This design was run with modified .lib files in place of the original ASAP7 PDK's. Gate delays, capacitances and power were changed (see the excerpt below), so these are not the results of the original ASAP7. The PDK's .lef, .gds and wire RC files are unchanged.

File: src/rtl/float_pkg.sv
// Shared types and constants for the pipelined floating-point multiplier.
// The helper functions size NaN and bias from the field widths.
package float_pkg;

    typedef enum logic [2:0] {
        Zero,
        Normal,
        Inf,
        Qnan,
        Snan
    } float_class_e;

    // Result category decided in S1 and carried down the pipe
    typedef enum logic [1:0] {
        KindNum,
        KindZero,
        KindInf,
        KindNan
    } res_kind_e;

    localparam int unsigned FlagInvalid   = 3;
    localparam int unsigned FlagOverflow  = 2;
    localparam int unsigned FlagUnderflow = 1;
    localparam int unsigned FlagInexact   = 0;

    localparam int unsigned MaxWordW = 128;

    function automatic int unsigned exp_bias(input int unsigned exp_w);
        return (32'd1 << (exp_w - 1)) - 32'd1;
    endfunction

    // Sign 0, exponent all ones, mantissa MSB set; caller truncates to word width
    function automatic logic [MaxWordW-1:0] qnan_word(input int unsigned exp_w,
                                                      input int unsigned man_w);
        logic [MaxWordW-1:0] w;
        w = ((MaxWordW'(1) << exp_w) - MaxWordW'(1)) << man_w;
        w = w | (MaxWordW'(1) << (man_w - 1));
        return w;
    endfunction

endpackage

File: src/rtl/float_classify.sv
// Decodes one operand into sign, exponent, significand with hidden bit, and class.
// Subnormals are reported as Zero (denormals-are-zero).
module float_classify
    import float_pkg::*;
#(
    parameter int unsigned EXP_W = 8,
    parameter int unsigned MAN_W = 23
) (
    input  logic [EXP_W+MAN_W:0] op_i,
    output logic                 sign_o,
    output logic [EXP_W-1:0]     exp_o,
    output logic [MAN_W:0]       sig_o,
    output float_class_e         cls_o
);

    logic [EXP_W-1:0] exp_f;
    logic [MAN_W-1:0] man_f;

    always_comb begin
        exp_f  = op_i[MAN_W +: EXP_W];
        man_f  = op_i[MAN_W-1:0];
        sign_o = op_i[EXP_W+MAN_W];
        exp_o  = exp_f;
        if (exp_f == '0) begin
            cls_o = Zero;
        end else if (&exp_f) begin
            if (man_f == '0) begin
                cls_o = Inf;
            end else if (man_f[MAN_W-1]) begin
                cls_o = Qnan;
            end else begin
                cls_o = Snan;
            end
        end else begin
            cls_o = Normal;
        end
        sig_o = (cls_o == Normal) ? {1'b1, man_f} : '0;
    end

endmodule

File: src/rtl/float_mul_pipe.sv
// Three-stage floating-point multiplier: S1 classify/multiply, S2 normalise,
// S3 round/pack. The whole pipe freezes while the output is stalled.
module float_mul_pipe
    import float_pkg::*;
#(
    parameter int unsigned EXP_W = 8,
    parameter int unsigned MAN_W = 23
) (
    input  logic                 clk,
    input  logic                 rst_n,
    input  logic                 in_valid,
    output logic                 in_ready,
    input  logic [EXP_W+MAN_W:0] a,
    input  logic [EXP_W+MAN_W:0] b,
    output logic                 out_valid,
    input  logic                 out_ready,
    output logic [EXP_W+MAN_W:0] result,
    output logic [3:0]           flags
);

    localparam int unsigned W  = 1 + EXP_W + MAN_W;
    localparam int unsigned SW = MAN_W + 1;
    localparam int unsigned PW = 2 * SW;
    localparam int unsigned EW = EXP_W + 2;

    localparam logic signed [EW-1:0] BiasE   = EW'(exp_bias(EXP_W));
    localparam logic signed [EW-1:0] MaxExpE = EW'((1 << EXP_W) - 1);
    localparam logic signed [EW-1:0] ZeroE   = '0;
    localparam logic [W-1:0]         QNanWord = W'(qnan_word(EXP_W, MAN_W));

    logic stall;
    logic advance;

    // S1 operand decode
    logic             sign_a, sign_b;
    logic [EXP_W-1:0] exp_a, exp_b;
    logic [SW-1:0]    sig_a, sig_b;
    float_class_e     cls_a, cls_b;

    float_classify #(
        .EXP_W(EXP_W),
        .MAN_W(MAN_W)
    ) u_cls_a (
        .op_i  (a),
        .sign_o(sign_a),
        .exp_o (exp_a),
        .sig_o (sig_a),
        .cls_o (cls_a)
    );

    float_classify #(
        .EXP_W(EXP_W),
        .MAN_W(MAN_W)
    ) u_cls_b (
        .op_i  (b),
        .sign_o(sign_b),
        .exp_o (exp_b),
        .sig_o (sig_b),
        .cls_o (cls_b)
    );

    logic                 s1_valid_q;
    logic                 s1_sign_d, s1_sign_q;
    logic signed [EW-1:0] s1_exp_d, s1_exp_q;
    logic [PW-1:0]        s1_prod_d, s1_prod_q;
    res_kind_e            s1_kind_d, s1_kind_q;
    logic                 s1_invalid_d, s1_invalid_q;

    logic                 s2_valid_q;
    logic                 s2_sign_q;
    logic signed [EW-1:0] s2_exp_d, s2_exp_q;
    logic [PW-2:0]        s2_man_d, s2_man_q;
    logic                 s2_sticky_d, s2_sticky_q;
    res_kind_e            s2_kind_q;
    logic                 s2_invalid_q;

    logic                 out_valid_q;
    logic [W-1:0]         result_d, result_q;
    logic [3:0]           flags_d, flags_q;

    assign stall    = out_valid_q & ~out_ready;
    assign advance  = ~stall;
    assign in_ready = advance;

    assign out_valid = out_valid_q;
    assign result    = result_q;
    assign flags     = flags_q;

    logic any_nan;
    logic inf_zero;

    always_comb begin
        s1_sign_d = sign_a ^ sign_b;
        s1_exp_d  = EW'(exp_a) + EW'(exp_b) - BiasE;
        s1_prod_d = PW'(sig_a) * PW'(sig_b);
        any_nan   = (cls_a == Qnan) || (cls_a == Snan) || (cls_b == Qnan) || (cls_b == Snan);
        inf_zero  = ((cls_a == Inf) && (cls_b == Zero)) || ((cls_a == Zero) && (cls_b == Inf));
        s1_invalid_d = (cls_a == Snan) || (cls_b == Snan) || inf_zero;
        if (any_nan || inf_zero) begin
            s1_kind_d = KindNan;
        end else if ((cls_a == Inf) || (cls_b == Inf)) begin
            s1_kind_d = KindInf;
        end else if ((cls_a == Zero) || (cls_b == Zero)) begin
            s1_kind_d = KindZero;
        end else begin
            s1_kind_d = KindNum;
        end
    end

    // Product lies in [1,4): at most one right shift puts the leading one at PW-2
    logic prod_top;

    always_comb begin
        prod_top    = s1_prod_q[PW-1];
        s2_man_d    = prod_top ? s1_prod_q[PW-1:1] : s1_prod_q[PW-2:0];
        s2_sticky_d = prod_top & s1_prod_q[0];
        s2_exp_d    = s1_exp_q + EW'(prod_top);
    end

    logic [SW-1:0]        kept;
    logic                 guard;
    logic                 sticky;
    logic                 round_up;
    logic [SW:0]          rounded;
    logic                 carry;
    logic [MAN_W-1:0]     frac;
    logic signed [EW-1:0] exp_r;
    logic                 inexact;

    always_comb begin
        kept     = s2_man_q[PW-2:MAN_W];
        guard    = s2_man_q[MAN_W-1];
        sticky   = (|s2_man_q[MAN_W-2:0]) | s2_sticky_q;
        round_up = guard & (sticky | kept[0]);
        rounded  = {1'b0, kept} + (SW+1)'(round_up);
        carry    = rounded[SW];
        frac     = carry ? rounded[MAN_W:1] : rounded[MAN_W-1:0];
        exp_r    = s2_exp_q + EW'(carry);
        inexact  = guard | sticky;

        result_d = '0;
        flags_d  = '0;
        case (s2_kind_q)
            KindNan: begin
                result_d             = QNanWord;
                flags_d[FlagInvalid] = s2_invalid_q;
            end
            KindInf: begin
                result_d = {s2_sign_q, {EXP_W{1'b1}}, {MAN_W{1'b0}}};
            end
            KindZero: begin
                result_d = {s2_sign_q, {(W-1){1'b0}}};
            end
            default: begin
                if (exp_r >= MaxExpE) begin
                    result_d              = {s2_sign_q, {EXP_W{1'b1}}, {MAN_W{1'b0}}};
                    flags_d[FlagOverflow] = 1'b1;
                    flags_d[FlagInexact]  = 1'b1;
                end else if (exp_r <= ZeroE) begin
                    // Flush to zero; a normal-times-normal product is never exactly zero
                    result_d               = {s2_sign_q, {(W-1){1'b0}}};
                    flags_d[FlagUnderflow] = 1'b1;
                    flags_d[FlagInexact]   = 1'b1;
                end else begin
                    result_d             = {s2_sign_q, exp_r[EXP_W-1:0], frac};
                    flags_d[FlagInexact] = inexact;
                end
            end
        endcase
    end

    always_ff @(posedge clk) begin
        if (!rst_n) begin
            s1_valid_q   <= 1'b0;
            s1_sign_q    <= 1'b0;
            s1_exp_q     <= '0;
            s1_prod_q    <= '0;
            s1_kind_q    <= KindZero;
            s1_invalid_q <= 1'b0;
            s2_valid_q   <= 1'b0;
            s2_sign_q    <= 1'b0;
            s2_exp_q     <= '0;
            s2_man_q     <= '0;
            s2_sticky_q  <= 1'b0;
            s2_kind_q    <= KindZero;
            s2_invalid_q <= 1'b0;
            out_valid_q  <= 1'b0;
            result_q     <= '0;
            flags_q      <= '0;
        end else if (advance) begin
            s1_valid_q   <= in_valid;
            s1_sign_q    <= s1_sign_d;
            s1_exp_q     <= s1_exp_d;
            s1_prod_q    <= s1_prod_d;
            s1_kind_q    <= s1_kind_d;
            s1_invalid_q <= s1_invalid_d;
            s2_valid_q   <= s1_valid_q;
            s2_sign_q    <= s1_sign_q;
            s2_exp_q     <= s2_exp_d;
            s2_man_q     <= s2_man_d;
            s2_sticky_q  <= s2_sticky_d;
            s2_kind_q    <= s1_kind_q;
            s2_invalid_q <= s1_invalid_q;
            out_valid_q  <= s2_valid_q;
            result_q     <= result_d;
            flags_q      <= flags_d;
        end
    end

endmodule

File: config.mk
export PLATFORM = asap7
export DESIGN_NAME = float_mul_pipe
export DESIGN_NICKNAME = d
export VERILOG_FILES = /design/src/rtl/float_pkg.sv /design/src/rtl/float_classify.sv /design/src/rtl/float_mul_pipe.sv
export SDC_FILE = /design/constraint.sdc
export NUM_CORES = 2
export LEC_CHECK = 0
export ABC_AREA = 1
export BC_NLDM_LIB_FILES = /design/modified/asap7sc7p5t_AO_RVT_FF_nldm_211120.lib /design/modified/asap7sc7p5t_INVBUF_RVT_FF_nldm_220122.lib /design/modified/asap7sc7p5t_OA_RVT_FF_nldm_211120.lib /design/modified/asap7sc7p5t_SIMPLE_RVT_FF_nldm_211120.lib /design/modified/asap7sc7p5t_SEQ_RVT_FF_nldm_220123.lib
export BUFFER_PORTS_ARGS = -buffer_cell BUFx2_ASAP7_75t_R
export CAP_MARGIN = 20
export CORE_ASPECT_RATIO = 0.7
export CORE_UTILIZATION = 50
export CORNER = BC
export CTS_CLUSTER_DIAMETER = 25
export DETAILED_ROUTE_END_ITERATION = 7
export PLACE_DENSITY = 0.71
export SETUP_SLACK_MARGIN = 50.0
export SKIP_CTS_REPAIR_TIMING = 1
export SYNTH_ARGS = -nofsm -noshare
export SYNTH_HDL_FRONTEND = slang
export SYNTH_SLANG_ARGS = --single-unit
File: constraint.sdc
# times in ps, capacitances in fF
create_clock -name clk -period 665 [get_ports clk]
set_clock_uncertainty 10 [all_clocks]
set_input_delay 66.5 -clock clk [delete_from_list [all_inputs] [get_ports clk]]
set_output_delay 66.5 -clock clk [all_outputs]
set_load 1 [all_outputs]
File: asap7_excerpts/config.mk
# Some lines of asap7/config.mk
# A value set with ?= is a default, which the design's own settings replace.
export DONT_USE_CELLS          = *x1p*_ASAP7* *xp*_ASAP7*
export DONT_USE_CELLS          += SDF* ICG*
export IO_PLACER_H             ?= M4
export IO_PLACER_V             ?= M5
export PLACE_DENSITY ?= 0.60
export MIN_ROUTING_LAYER       ?= M2
export MIN_CLK_ROUTING_LAYER   ?= M4
export MAX_ROUTING_LAYER       ?= M7
File: asap7_excerpts/tech.lef
# Some lines of asap7/lef/asap7_tech_1x_201209.lef
LAYER M1
  TYPE ROUTING ;
  DIRECTION VERTICAL ;
  PITCH 0.036 ;
  WIDTH 0.018 ;
END M1
LAYER M2
  TYPE ROUTING ;
  DIRECTION HORIZONTAL ;
  WIDTH 0.018 ;
  PITCH 0.045 0.036 ;
END M2
LAYER M3
  TYPE ROUTING ;
  DIRECTION VERTICAL ;
  PITCH 0.036 ;
  WIDTH 0.018 ;
END M3
LAYER M4
  TYPE ROUTING ;
  DIRECTION HORIZONTAL ;
  PITCH 0.048 ;
  WIDTH 0.024 ;
END M4
LAYER M5
  TYPE ROUTING ;
  DIRECTION VERTICAL ;
  PITCH 0.048 ;
  WIDTH 0.024 ;
END M5
LAYER M6
  TYPE ROUTING ;
  DIRECTION HORIZONTAL ;
  PITCH 0.064 ;
  WIDTH 0.032 ;
END M6
LAYER M7
  TYPE ROUTING ;
  DIRECTION VERTICAL ;
  PITCH 0.064 ;
  WIDTH 0.032 ;
  TYPE ROUTING ;
  DIRECTION VERTICAL ;
END M7
# Some lines of asap7/lef/asap7sc7p5t_28_R_1x_220121a.lef
SITE asap7sc7p5t
  CLASS CORE ;
  SIZE 0.054 BY 0.270 ;
END asap7sc7p5t
File: asap7_excerpts/setRC.tcl
# Some lines of asap7/setRC.tcl
# Resistance in kohm and capacitance in fF, per um of wire. Final timing uses extracted values instead.
set_layer_rc -layer M2 -resistance 4.62311E-02 -capacitance 1.84542E-01
set_layer_rc -layer M3 -resistance 3.63251E-02 -capacitance 1.53955E-01
set_layer_rc -layer M4 -resistance 2.03083E-02 -capacitance 1.89434E-01
set_layer_rc -layer M5 -resistance 1.93005E-02 -capacitance 1.71593E-01
set_layer_rc -layer M6 -resistance 1.18619E-02 -capacitance 1.76146E-01
set_layer_rc -layer M7 -resistance 1.25311E-02 -capacitance 1.47030E-01
set_wire_rc -signal -resistance 3.23151E-02 -capacitance 1.73323E-01
set_wire_rc -clock -resistance 5.13971E-02 -capacitance 1.44549E-01
File: asap7_excerpts/modified/cells.lib
/* modified .lib: these are not the original PDK's values */
/* Excerpt of the modified library that the flow read. Cells: for some kinds of gate, the type with
   the most instances after synthesis. Some cells of the worst setup path after layout are included.
   Some of that path's arcs have their delay table, with only the index points near the path's slews
   and loads. Further tables are examples, with their first few index points only. All files have
   the units and conditions of the first. Other cells, attributes and tables are omitted. */
/* /design/modified/asap7sc7p5t_AO_RVT_FF_nldm_211120.lib (modified) */
library (asap7sc7p5t_AO_RVT_FF_nldm_211120) {
  delay_model : table_lookup;
  capacitive_load_unit (1,ff);
  leakage_power_unit : "1pW";
  time_unit : "1ps";
  voltage_unit : "1V";
  nom_voltage : 0.77;
  lu_table_template (delay_template_7x7_x1) {
    variable_1 : input_net_transition;
    variable_2 : total_output_net_capacitance;
  }
  cell (AO21x1_ASAP7_75t_R) {
    area : 0.08748;
    leakage_power () {
      value : 35.2665;
    }
    pin (Y) {
      direction : output;
      function : "(A1 * A2) + (B)";
    }
    pin (A1) {
      direction : input;
      capacitance : 0.520807;
    }
    pin (A2) {
      direction : input;
      capacitance : 0.532705;
    }
    pin (B) {
      direction : input;
      capacitance : 0.532949;
    }
  }
  cell (AOI21x1_ASAP7_75t_R) {
    area : 0.11664;
    pin (Y) {
      direction : output;
      function : "(!A1 * !B) + (!A2 * !B)";
      timing () {
        related_pin : "A2";
        timing_sense : negative_unate;
        timing_type : combinational;
        cell_fall (delay_template_7x7_x1) {
          index_1 ("10, 20");
          index_2 ("1.44, 2.88, 5.76");
          values ( \
            "6.89517, 9.27677, 13.955", \
            "8.13799, 10.7794, 15.6064" \
          );
        }
      }
    }
    pin (A1) {
      direction : input;
      capacitance : 1.04142;
    }
    pin (A2) {
      direction : input;
      capacitance : 0.915407;
    }
    pin (B) {
      direction : input;
      capacitance : 1.04296;
    }
  }
}
/* /design/modified/asap7sc7p5t_INVBUF_RVT_FF_nldm_220122.lib (modified) */
library (asap7sc7p5t_INVBUF_RVT_FF_nldm_211120) {
  lu_table_template (delay_template_7x7_x1) {
    variable_1 : input_net_transition;
    variable_2 : total_output_net_capacitance;
  }
  cell (BUFx2_ASAP7_75t_R) {
    area : 0.0729;
    leakage_power () {
      value : 37.4008;
    }
    pin (Y) {
      direction : output;
      function : "A";
      timing () {
        related_pin : "A";
        timing_sense : positive_unate;
        timing_type : combinational;
        cell_rise (delay_template_7x7_x1) {
          index_1 ("5, 10, 20");
          index_2 ("1.44, 2.88, 5.76");
          values ( \
            "8.9831, 10.6021, 13.4728", \
            "10.0625, 11.6773, 14.5498", \
            "11.9754, 13.5801, 16.4454" \
          );
        }
      }
    }
    pin (A) {
      direction : input;
      capacitance : 0.536649;
    }
  }
  cell (INVx1_ASAP7_75t_R) {
    area : 0.04374;
    leakage_power () {
      value : 26.7453;
    }
    pin (Y) {
      direction : output;
      function : "!A";
      timing () {
        related_pin : "A";
        timing_sense : negative_unate;
        timing_type : combinational;
        cell_rise (delay_template_7x7_x1) {
          index_1 ("20, 40");
          index_2 ("0.72, 1.44, 2.88");
          values ( \
            "8.16516, 10.8613, 15.1098", \
            "10.8876, 14.463, 20.1543" \
          );
        }
      }
    }
    pin (A) {
      direction : input;
      capacitance : 0.704227;
    }
  }
}
/* /design/modified/asap7sc7p5t_OA_RVT_FF_nldm_211120.lib (modified) */
library (asap7sc7p5t_OA_RVT_FF_nldm_211120) {
  lu_table_template (delay_template_7x7_x1) {
    variable_1 : input_net_transition;
    variable_2 : total_output_net_capacitance;
  }
  cell (OA211x2_ASAP7_75t_R) {
    area : 0.11664;
    pin (Y) {
      direction : output;
      function : "(A1 * B * C) + (A2 * B * C)";
      timing () {
        related_pin : "A1";
        timing_sense : positive_unate;
        timing_type : combinational;
        cell_rise (delay_template_7x7_x1) {
          index_1 ("5, 10");
          index_2 ("1.44, 2.88");
          values ( \
            "11.4218, 13.1237", \
            "12.2594, 13.9048" \
          );
        }
      }
    }
    pin (A1) {
      direction : input;
      capacitance : 0.524931;
    }
    pin (A2) {
      direction : input;
      capacitance : 0.553306;
    }
    pin (B) {
      direction : input;
      capacitance : 0.423906;
    }
    pin (C) {
      direction : input;
      capacitance : 0.433843;
    }
  }
  cell (OA21x2_ASAP7_75t_R) {
    area : 0.10206;
    leakage_power () {
      value : 63.9322;
    }
    pin (Y) {
      direction : output;
      function : "(A1 * B) + (A2 * B)";
    }
    pin (A1) {
      direction : input;
      capacitance : 0.599806;
    }
    pin (A2) {
      direction : input;
      capacitance : 0.629035;
    }
    pin (B) {
      direction : input;
      capacitance : 0.617231;
    }
  }
}
/* /design/modified/asap7sc7p5t_SIMPLE_RVT_FF_nldm_211120.lib (modified) */
library (asap7sc7p5t_SIMPLE_RVT_FF_nldm_250407) {
  lu_table_template (delay_template_7x7) {
    variable_1 : input_net_transition;
    variable_2 : total_output_net_capacitance;
  }
  power_lut_template (power_template_7x7) {
    variable_1 : input_transition_time;
    variable_2 : total_output_net_capacitance;
  }
  cell (AND2x2_ASAP7_75t_R) {
    area : 0.08748;
    pin (Y) {
      direction : output;
      function : "(A * B)";
      timing () {
        related_pin : "A";
        timing_sense : positive_unate;
        timing_type : combinational;
        cell_rise (delay_template_7x7) {
          index_1 ("5, 10");
          index_2 ("1.44, 2.88, 5.76");
          values ( \
            "9.82207, 11.5039, 14.4051", \
            "10.4777, 12.1579, 15.0552" \
          );
        }
      }
    }
    pin (A) {
      direction : input;
      capacitance : 0.412835;
    }
    pin (B) {
      direction : input;
      capacitance : 0.421218;
    }
  }
  cell (AND3x1_ASAP7_75t_R) {
    area : 0.08748;
    cell_leakage_power : 45.7824;
    leakage_power () {
      value : 45.7824;
    }
    pin (Y) {
      direction : output;
      function : "(A * B * C)";
    }
    pin (A) {
      direction : input;
      capacitance : 0.476925;
    }
    pin (B) {
      direction : input;
      capacitance : 0.447086;
    }
    pin (C) {
      direction : input;
      capacitance : 0.471154;
    }
  }
  cell (FAx1_ASAP7_75t_R) {
    area : 0.20412;
    cell_leakage_power : 85.8037;
    leakage_power () {
      value : 85.8037;
    }
    pin (CON) {
      direction : output;
      function : "(!A * !B) + (!A * !CI) + (!B * !CI)";
      internal_power () {
        related_pin : "CI";
        rise_power (power_template_7x7) {
          index_1 ("5, 10, 20");
          index_2 ("0.72, 1.44, 2.88");
          values ( \
            "0.513054, 0.516588, 0.51919", \
            "0.505504, 0.511045, 0.515831", \
            "0.493624, 0.501706, 0.509545" \
          );
        }
      }
    }
    pin (SN) {
      direction : output;
      function : "(A * B * !CI) + (A * !B * CI) + (!A * B * CI) + (!A * !B * !CI)";
      timing () {
        related_pin : "B";
        timing_sense : non_unate;
        timing_type : combinational;
        cell_fall (delay_template_7x7) {
          index_1 ("5, 10, 20, 40");
          index_2 ("0.72, 1.44, 2.88");
          values ( \
            "24.2397, 32.7432, 49.357", \
            "25.4725, 34.0196, 50.6994", \
            "28.1722, 36.7593, 53.4881", \
            "33.3455, 42.3168, 59.279" \
          );
        }
      }
    }
    pin (A) {
      direction : input;
      capacitance : 1.92068;
    }
    pin (B) {
      direction : input;
      capacitance : 2.10746;
    }
    pin (CI) {
      direction : input;
      capacitance : 1.55221;
    }
  }
  cell (NAND2x1_ASAP7_75t_R) {
    area : 0.08748;
    cell_leakage_power : 29.2091;
    leakage_power () {
      value : 29.2091;
    }
    pin (Y) {
      direction : output;
      function : "(!A) + (!B)";
    }
    pin (A) {
      direction : input;
      capacitance : 1.04661;
    }
    pin (B) {
      direction : input;
      capacitance : 1.04813;
    }
  }
  cell (NAND2x2_ASAP7_75t_R) {
    area : 0.1458;
    pin (Y) {
      direction : output;
      function : "(!A) + (!B)";
      timing () {
        related_pin : "A";
        timing_sense : negative_unate;
        timing_type : combinational;
        cell_fall (delay_template_7x7) {
          index_1 ("10, 20");
          index_2 ("2.88, 5.76");
          values ( \
            "5.95476, 8.14695", \
            "6.93552, 9.43196" \
          );
        }
      }
    }
    pin (A) {
      direction : input;
      capacitance : 2.03612;
    }
    pin (B) {
      direction : input;
      capacitance : 2.15511;
    }
  }
  cell (NOR2x1_ASAP7_75t_R) {
    area : 0.08748;
    cell_leakage_power : 19.7253;
    leakage_power () {
      value : 19.7253;
    }
    pin (Y) {
      direction : output;
      function : "(!A * !B)";
      timing () {
        related_pin : "A";
        timing_sense : negative_unate;
        timing_type : combinational;
        cell_rise (delay_template_7x7) {
          index_1 ("5, 10, 20");
          index_2 ("1.44, 2.88, 5.76");
          values ( \
            "5.26536, 7.50816, 11.9418", \
            "6.04176, 8.29578, 12.7436", \
            "7.22238, 9.72696, 14.2164" \
          );
        }
      }
    }
    pin (A) {
      direction : input;
      capacitance : 0.827974;
    }
    pin (B) {
      direction : input;
      capacitance : 0.839184;
    }
  }
  cell (OR4x1_ASAP7_75t_R) {
    area : 0.10206;
    cell_leakage_power : 30.0476;
    leakage_power () {
      value : 30.0476;
    }
    pin (Y) {
      direction : output;
      function : "(A) + (B) + (C) + (D)";
      timing () {
        related_pin : "A";
        timing_sense : positive_unate;
        timing_type : combinational;
        cell_rise (delay_template_7x7) {
          index_1 ("5, 10, 20");
          index_2 ("0.72, 1.44, 2.88");
          values ( \
            "8.45804, 10.2044, 13.4796", \
            "9.66655, 11.415, 14.6997", \
            "11.3324, 13.1158, 16.4285" \
          );
        }
      }
    }
    pin (A) {
      direction : input;
      capacitance : 0.538683;
    }
    pin (B) {
      direction : input;
      capacitance : 0.503189;
    }
    pin (C) {
      direction : input;
      capacitance : 0.502114;
    }
    pin (D) {
      direction : input;
      capacitance : 0.516963;
    }
  }
  cell (XOR2x2_ASAP7_75t_R) {
    area : 0.16038;
    cell_leakage_power : 67.8196;
    leakage_power () {
      value : 67.8196;
    }
    pin (Y) {
      direction : output;
      function : "(A * !B) + (!A * B)";
      timing () {
        related_pin : "A";
        timing_sense : non_unate;
        timing_type : combinational;
        cell_rise (delay_template_7x7) {
          index_1 ("5, 10, 20");
          index_2 ("1.44, 2.88");
          values ( \
            "13.8478, 15.3976", \
            "14.7275, 16.2798", \
            "16.2573, 17.8109" \
          );
        }
      }
      internal_power () {
        related_pin : "B";
        rise_power (power_template_7x7) {
          index_1 ("5, 10");
          index_2 ("1.44, 2.88, 5.76");
          values ( \
            "0.945144, 0.955015, 0.971302", \
            "0.936194, 0.94806, 0.960948" \
          );
        }
      }
    }
    pin (A) {
      direction : input;
      capacitance : 0.677162;
    }
    pin (B) {
      direction : input;
      capacitance : 0.735583;
    }
  }
}
/* /design/modified/asap7sc7p5t_SEQ_RVT_FF_nldm_220123.lib (modified) */
library (asap7sc7p5t_SEQ_RVT_FF_nldm_220123) {
  lu_table_template (delay_template_7x7) {
    variable_1 : input_net_transition;
    variable_2 : total_output_net_capacitance;
  }
  power_lut_template (passive_power_template_7x1) {
    variable_1 : input_transition_time;
  }
  cell (DFFHQNx1_ASAP7_75t_R) {
    area : 0.2916;
    leakage_power () {
      value : 88.9118;
    }
    pin (QN) {
      direction : output;
      function : "IQN";
      timing () {
        related_pin : "CLK";
        timing_sense : non_unate;
        timing_type : rising_edge;
        cell_rise (delay_template_7x7) {
          index_1 ("5, 10");
          index_2 ("0.72, 1.44, 2.88");
          values ( \
            "23.966, 26.3312, 30.1984", \
            "25.0827, 27.4197, 31.2913" \
          );
        }
      }
    }
    pin (CLK) {
      direction : input;
      capacitance : 0.51157;
      internal_power () {
        when : "(!D * !QN)";
        fall_power (passive_power_template_7x1) {
          index_1 ("5, 10");
          values ( \
            "0.70804, 0.702325" \
          );
        }
      }
    }
    pin (D) {
      direction : input;
      capacitance : 0.608923;
    }
    ff (IQN,IQNN) {
      clocked_on : "CLK";
      next_state : "!D";
    }
  }
}
The following results are with the modified .lib, not the original.
The excerpt's cells in the synthesized netlist
- cells by type (cell type ; count ; area of all instances (um^2)):
    INVx1 ; 983 ; 42.996
    AND3x1 ; 481 ; 42.078
    FAx1 ; 445 ; 90.833
    BUFx2 ; 285 ; 20.776
    XOR2x2 ; 277 ; 44.425
    NOR2x1 ; 260 ; 22.745
    AND2x2 ; 190 ; 16.621
    AO21x1 ; 178 ; 15.571
    DFFHQNx1 ; 163 ; 47.531
    AOI21x1 ; 137 ; 15.980
    NAND2x1 ; 135 ; 11.810
    OA21x2 ; 117 ; 11.941
    OA211x2 ; 13 ; 1.516
    NAND2x2 ; 6 ; 0.875
    OR4x1 ; 5 ; 0.510
    types not in the excerpt (22) ; 183 ; 24.436
    all cells ; 3858 ; 410.646

Worst setup path after layout, arc by arc
With extracted wires. A load is pins plus wire; the timer also models wire resistance, so a delay can differ from the table's value at that load.
- path kind: input port to flip-flop
- input arrival: 66.5 ps
- arc by arc (cell type ; timing arc ; edge in and out ; wire delay to the input (ps) ; input slew (ps) ; fanout ; load (fF) ; cell delay (ps) ; output arrival (ps)):
    BUFx2 ; A -> Y ; rise -> rise ; 0.1 ; 0.5 ; 6 ; 5.18 ; 11.5 ; 78.2
    NAND2x1 ; A -> Y ; rise -> fall ; 0.9 ; 13.8 ; 1 ; 0.95 ; 5.4 ; 84.5
    NOR2x1 ; A -> Y ; fall -> rise ; 0.1 ; 6.2 ; 2 ; 2.79 ; 7.4 ; 92.1
    NAND2x2 ; A -> Y ; rise -> fall ; 0.3 ; 11.9 ; 3 ; 3.75 ; 6.7 ; 99.0
    NAND2x2 ; A -> Y ; fall -> rise ; 0.3 ; 9.5 ; 3 ; 4.75 ; 9.6 ; 109.0
    NOR2x2 ; B -> Y ; rise -> fall ; 1.1 ; 15.1 ; 6 ; 8.90 ; 9.6 ; 119.7
    BUFx6f ; A -> Y ; fall -> fall ; 2.1 ; 19.4 ; 1 ; 2.66 ; 11.2 ; 133.0
    BUFx12f ; A -> Y ; fall -> fall ; 0.3 ; 4.4 ; 47 ; 32.17 ; 8.8 ; 142.1
    AND3x4 ; C -> Y ; fall -> fall ; 17.1 ; 54.2 ; 1 ; 1.95 ; 22.9 ; 182.1
    FAx1 ; A -> SN ; fall -> fall ; 0.1 ; 5.9 ; 1 ; 0.95 ; 27.8 ; 210.0
    INVx1 ; A -> Y ; fall -> rise ; 0.1 ; 21.5 ; 1 ; 2.45 ; 14.1 ; 224.2
    FAx1 ; B -> SN ; rise -> fall ; 0.3 ; 18.7 ; 1 ; 0.75 ; 28.2 ; 252.6
    [14 not listed] ; n/a ; n/a ; n/a ; n/a ; n/a ; n/a ; n/a ; n/a
    AND2x2 ; A -> Y ; rise -> rise ; 0.3 ; 7.0 ; 2 ; 1.34 ; 9.9 ; 522.7
    AND2x2 ; B -> Y ; rise -> rise ; 0.1 ; 5.4 ; 2 ; 1.24 ; 9.6 ; 532.4
    AND3x1 ; C -> Y ; rise -> rise ; 0.1 ; 5.2 ; 1 ; 0.93 ; 12.0 ; 544.5
    NOR2x1 ; A -> Y ; rise -> fall ; 0.0 ; 6.8 ; 3 ; 4.08 ; 8.7 ; 553.2
    OAI21x1 ; A2 -> Y ; fall -> rise ; 1.5 ; 16.3 ; 2 ; 2.03 ; 8.0 ; 562.7
    AOI21x1 ; A2 -> Y ; rise -> fall ; 0.3 ; 11.0 ; 2 ; 1.60 ; 7.2 ; 570.2
    OA21x2 ; A1 -> Y ; fall -> fall ; 0.2 ; 9.8 ; 3 ; 2.92 ; 12.0 ; 582.4
    OAI21x1 ; A2 -> Y ; fall -> rise ; 0.3 ; 7.2 ; 2 ; 1.88 ; 6.6 ; 589.2
    NAND2x1 ; A -> Y ; rise -> fall ; 0.1 ; 9.8 ; 1 ; 1.21 ; 5.5 ; 594.8
    AOI21x1 ; A1 -> Y ; fall -> rise ; 0.1 ; 7.3 ; 1 ; 0.66 ; 5.9 ; 600.8
    XOR2x2 ; A -> Y ; rise -> rise ; 0.0 ; 7.5 ; 1 ; 0.76 ; 13.5 ; 614.4
    OA211x2 ; A1 -> Y ; rise -> rise ; 0.1 ; 4.1 ; 1 ; 0.64 ; 10.3 ; 624.8
- arrival: 624.9 ps
- required time: 685.4 ps
- path slack: 60.5 ps

The following results are with the modified .lib, not the original.
==> impl_metrics.yaml <==
run_status:
  outcome: "finished clean"
die:
  rows: 88
  dieWidth_microns: 36.3
  io_pins: 106
  start_util_pct: 50.6
  die_h_microns: 26.0
  dieArea_sq_um: 942
  core_area_sq_um: 812
setup_path:
  reg2reg_slack_ps: 360
  arrival_ps: 625
  r2r_start: "out_valid"
  timing.rr.end: "s1_prod_q[8]"
  critPathMaxFanout: 47
  crit_required_ps: 685
  crit_end: "s1_prod_q[46]"
  cp_slowest_cell: "FAx1"
  critPathLaunch: "b[23]"
  start_kind: "primary input"
  endpoint_kind: "flip-flop"
  critical_path_class: "in2reg"
  r2r_cells: 4
  cp_common_cell: "FAx1"
  max_stage_delay_ps: 34
yosys:
  synthCells: 3858
  synth_top_cell_area_share_pct: 22.1
  synth_top_area_cell: "FAx1"
  yosys.cell_count.top_type: "INVx1"
  synth-xor-area-share_pct: 12.0
  synthAdderAreaFrac_pct: 22.2
  yosys.area_share.simple_pct: 25.2
  ys_seq_elements: 163
  async_flop_share_pct: 0
  synthTopCellsByArea: "FAx1 22%, DFFHQNx1 12%, XOR2x2 11%, INVx1 10%, AND3x1 10%"
  yosys-top-cells-count: "983 x INVx1, 481 x AND3x1, 445 x FAx1"
  synth_area_sq_um: 411
  ys.flop_type: "DFFHQNx1"
  seq_area_frac_synth_pct: 11.6
  synth_comb_area_leader: "simple AND/OR/NAND/NOR gates"
  netlist-cell-type-count: 37
  syn_nets: 4371
  yosysWarnings: 1
  synth_compound_area_share_pct: 13.5
  syn_area_per_cell_sq_um: 0.106
drt:
  via_count: 28900
  antenna_left: 0
  wl_per_cell_microns: 2.22
  first_pass_iters: 7
  drt_iter0_drc: 859
  via_per_inst: 7.27
  drcViolationCount: 0
  drt-total-wl_microns: 8800
final_layout:
  seq_area_sq_um: 47.5
  fin_area_sq_um: 418
  drive_gt1_share_pct: 22.3
  area_growth_pct: 1.72
  finish.utilization_pct: 51.4
  diodes: 0
  fillCellCount: 4419
  multi_input_area_sq_um: 300
  nets: 4250
  layout.cells.non_filler: 3971
grt:
  grt_max_degree: 96
  grt_pass1_vias: 27200
  grt_overflow: 0
  grt.total_usage_pct: 11.4
  grt_pass1_wl_microns: 14000
sta:
  fin_crit_ps: 604
  setup_viol_count_final: 0
  rsz0062_at_grt: "no"
  finalCritPeriodShare_pct: 90.9
  finalMaxSlewViolations: 0
  tns_ps: 0
  fmax_mhz: 1650
  relSlewSlack_pct: 6.89
  worst_pin_slew_ps: 298
  hold_violations: 0
clock_network:
  h-tree-depth: 4
  clkSlewWorstSetupHoldPaths_ps: 9
  clk_latency_ps: 43
  cts-root-buf: "BUFx8"
  clock-sinks: 163
  cts_made_buffers: 17
  clock_path_buffers: 2
  cts_tree: "built"
place:
  dp.cells: 3923
  gp_congestion: 0.615
  dp_hpwl_microns: 6960
  io_buffers: 105
  placed_area_sq_um: 407
job:
  max-cap-violations: 0
worst_hold_path:
  worstHoldPathType: "reg2reg"
==> state kept, by name, summed over array words and instances (netlist names) <==
register      flops
s1_sign_q         1
s2_invalid_q      1
flags             4
s2_sign_q         1
s1_invalid_q      1
out_valid         1
s2_exp_q         10
s2_kind_q         2
s2_valid_q        1
s1_valid_q        1
result           32
s1_exp_q         10
s2_man_q         47
s1_prod_q        48
s1_kind_q         2
s2_sticky_q       1
==> layer usage <==
layer  part of all wire [%]  global-route usage [%]  vias up  wire [microns]
M3                       47                    22.3     2141            4170
M7                        0                       0        -               0
M5                      1.9                    1.45        2             167
M6                    0.045                       0        0               4
M4                       15                    3.77      188            1360
M2                       35                    28.3    16100            3090
M1                        -                       -    10400               -
==> cells in the final DEF, fill, tap and decap left out, drive strengths merged, types with 13 or more instances in the layout <==
master  count
XOR2      278
INV       991
DFFHQN    163
AOI21     137
NOR2      269
AO21      178
AND4       13
FA        445
AO32       40
NAND2     141
XNOR2      30
OA211      13
NOR3       22
AND3      484
BUF       163
AND2      190
OA21      117
OAI21      34
==> metrics by stage <==
| stage | hold slack, ps | setup slack [ps] |
|---|---|---|
| global placement | 17.3 | 27.7 |
| floorplan | 14.9 | 57.4 |
| CTS | 17.9 | 66.0 |
| finish | 18.1 | 60.5 |
| global route | 19.3 | 41.7 |
| detailed placement | 17.4 | 22.7 |
==> cells by family after synthesis <==
family,after synthesis
buffers and inverters,1270
AOI/OAI and AO/OA,529
xor gates and xnor gates,308
DFF,163
adders and majority gates,446
and+or+nand+nor,1142
==> layout make-up <==
cell class / instances / share of cell area, %
clock buffers: 17 / 1.27
clock inverters: 15 / 0.796
inverters: 984 / 10.3
multi-input cells: 2425 / 71.8
flip-flops and latches: 163 / 11.4
well taps: 221 / 1.54
repair buffers: 146 / 2.93
==> worst min path at each step <==
stage / startpoint / end / slack [ps] / cells past startpoint
6_report: s1_invalid_q / s2_invalid_q / 18 / 1
5_1_grt: s1_invalid_q / s2_invalid_q / 19 / 1
4_1_cts: s1_invalid_q / s2_invalid_q / 18 / 1
3_5_place_dp: s1_invalid_q / s2_invalid_q / 17 / 1
3_3_place_gp: s1_invalid_q / s2_invalid_q / 17 / 1
2_1_floorplan: s1_invalid_q / s2_invalid_q / 15 / 1
==> worst max-delay path: cells and delay by family <==
| kind | cells | cell delay (ps) |
|---|---|---|
| adders and majority gates | 7 | 207 |
| buffers and inverters | 10 | 125 |
| and+or+nand+nor | 12 | 118 |
| AOI/OAI and AO/OA | 6 | 50 |
| xor gates and xnor gates | 2 | 29 |
Power is not shown: default switching activity piles up to over one toggle a cycle in this logic, so the estimate is an artifact.
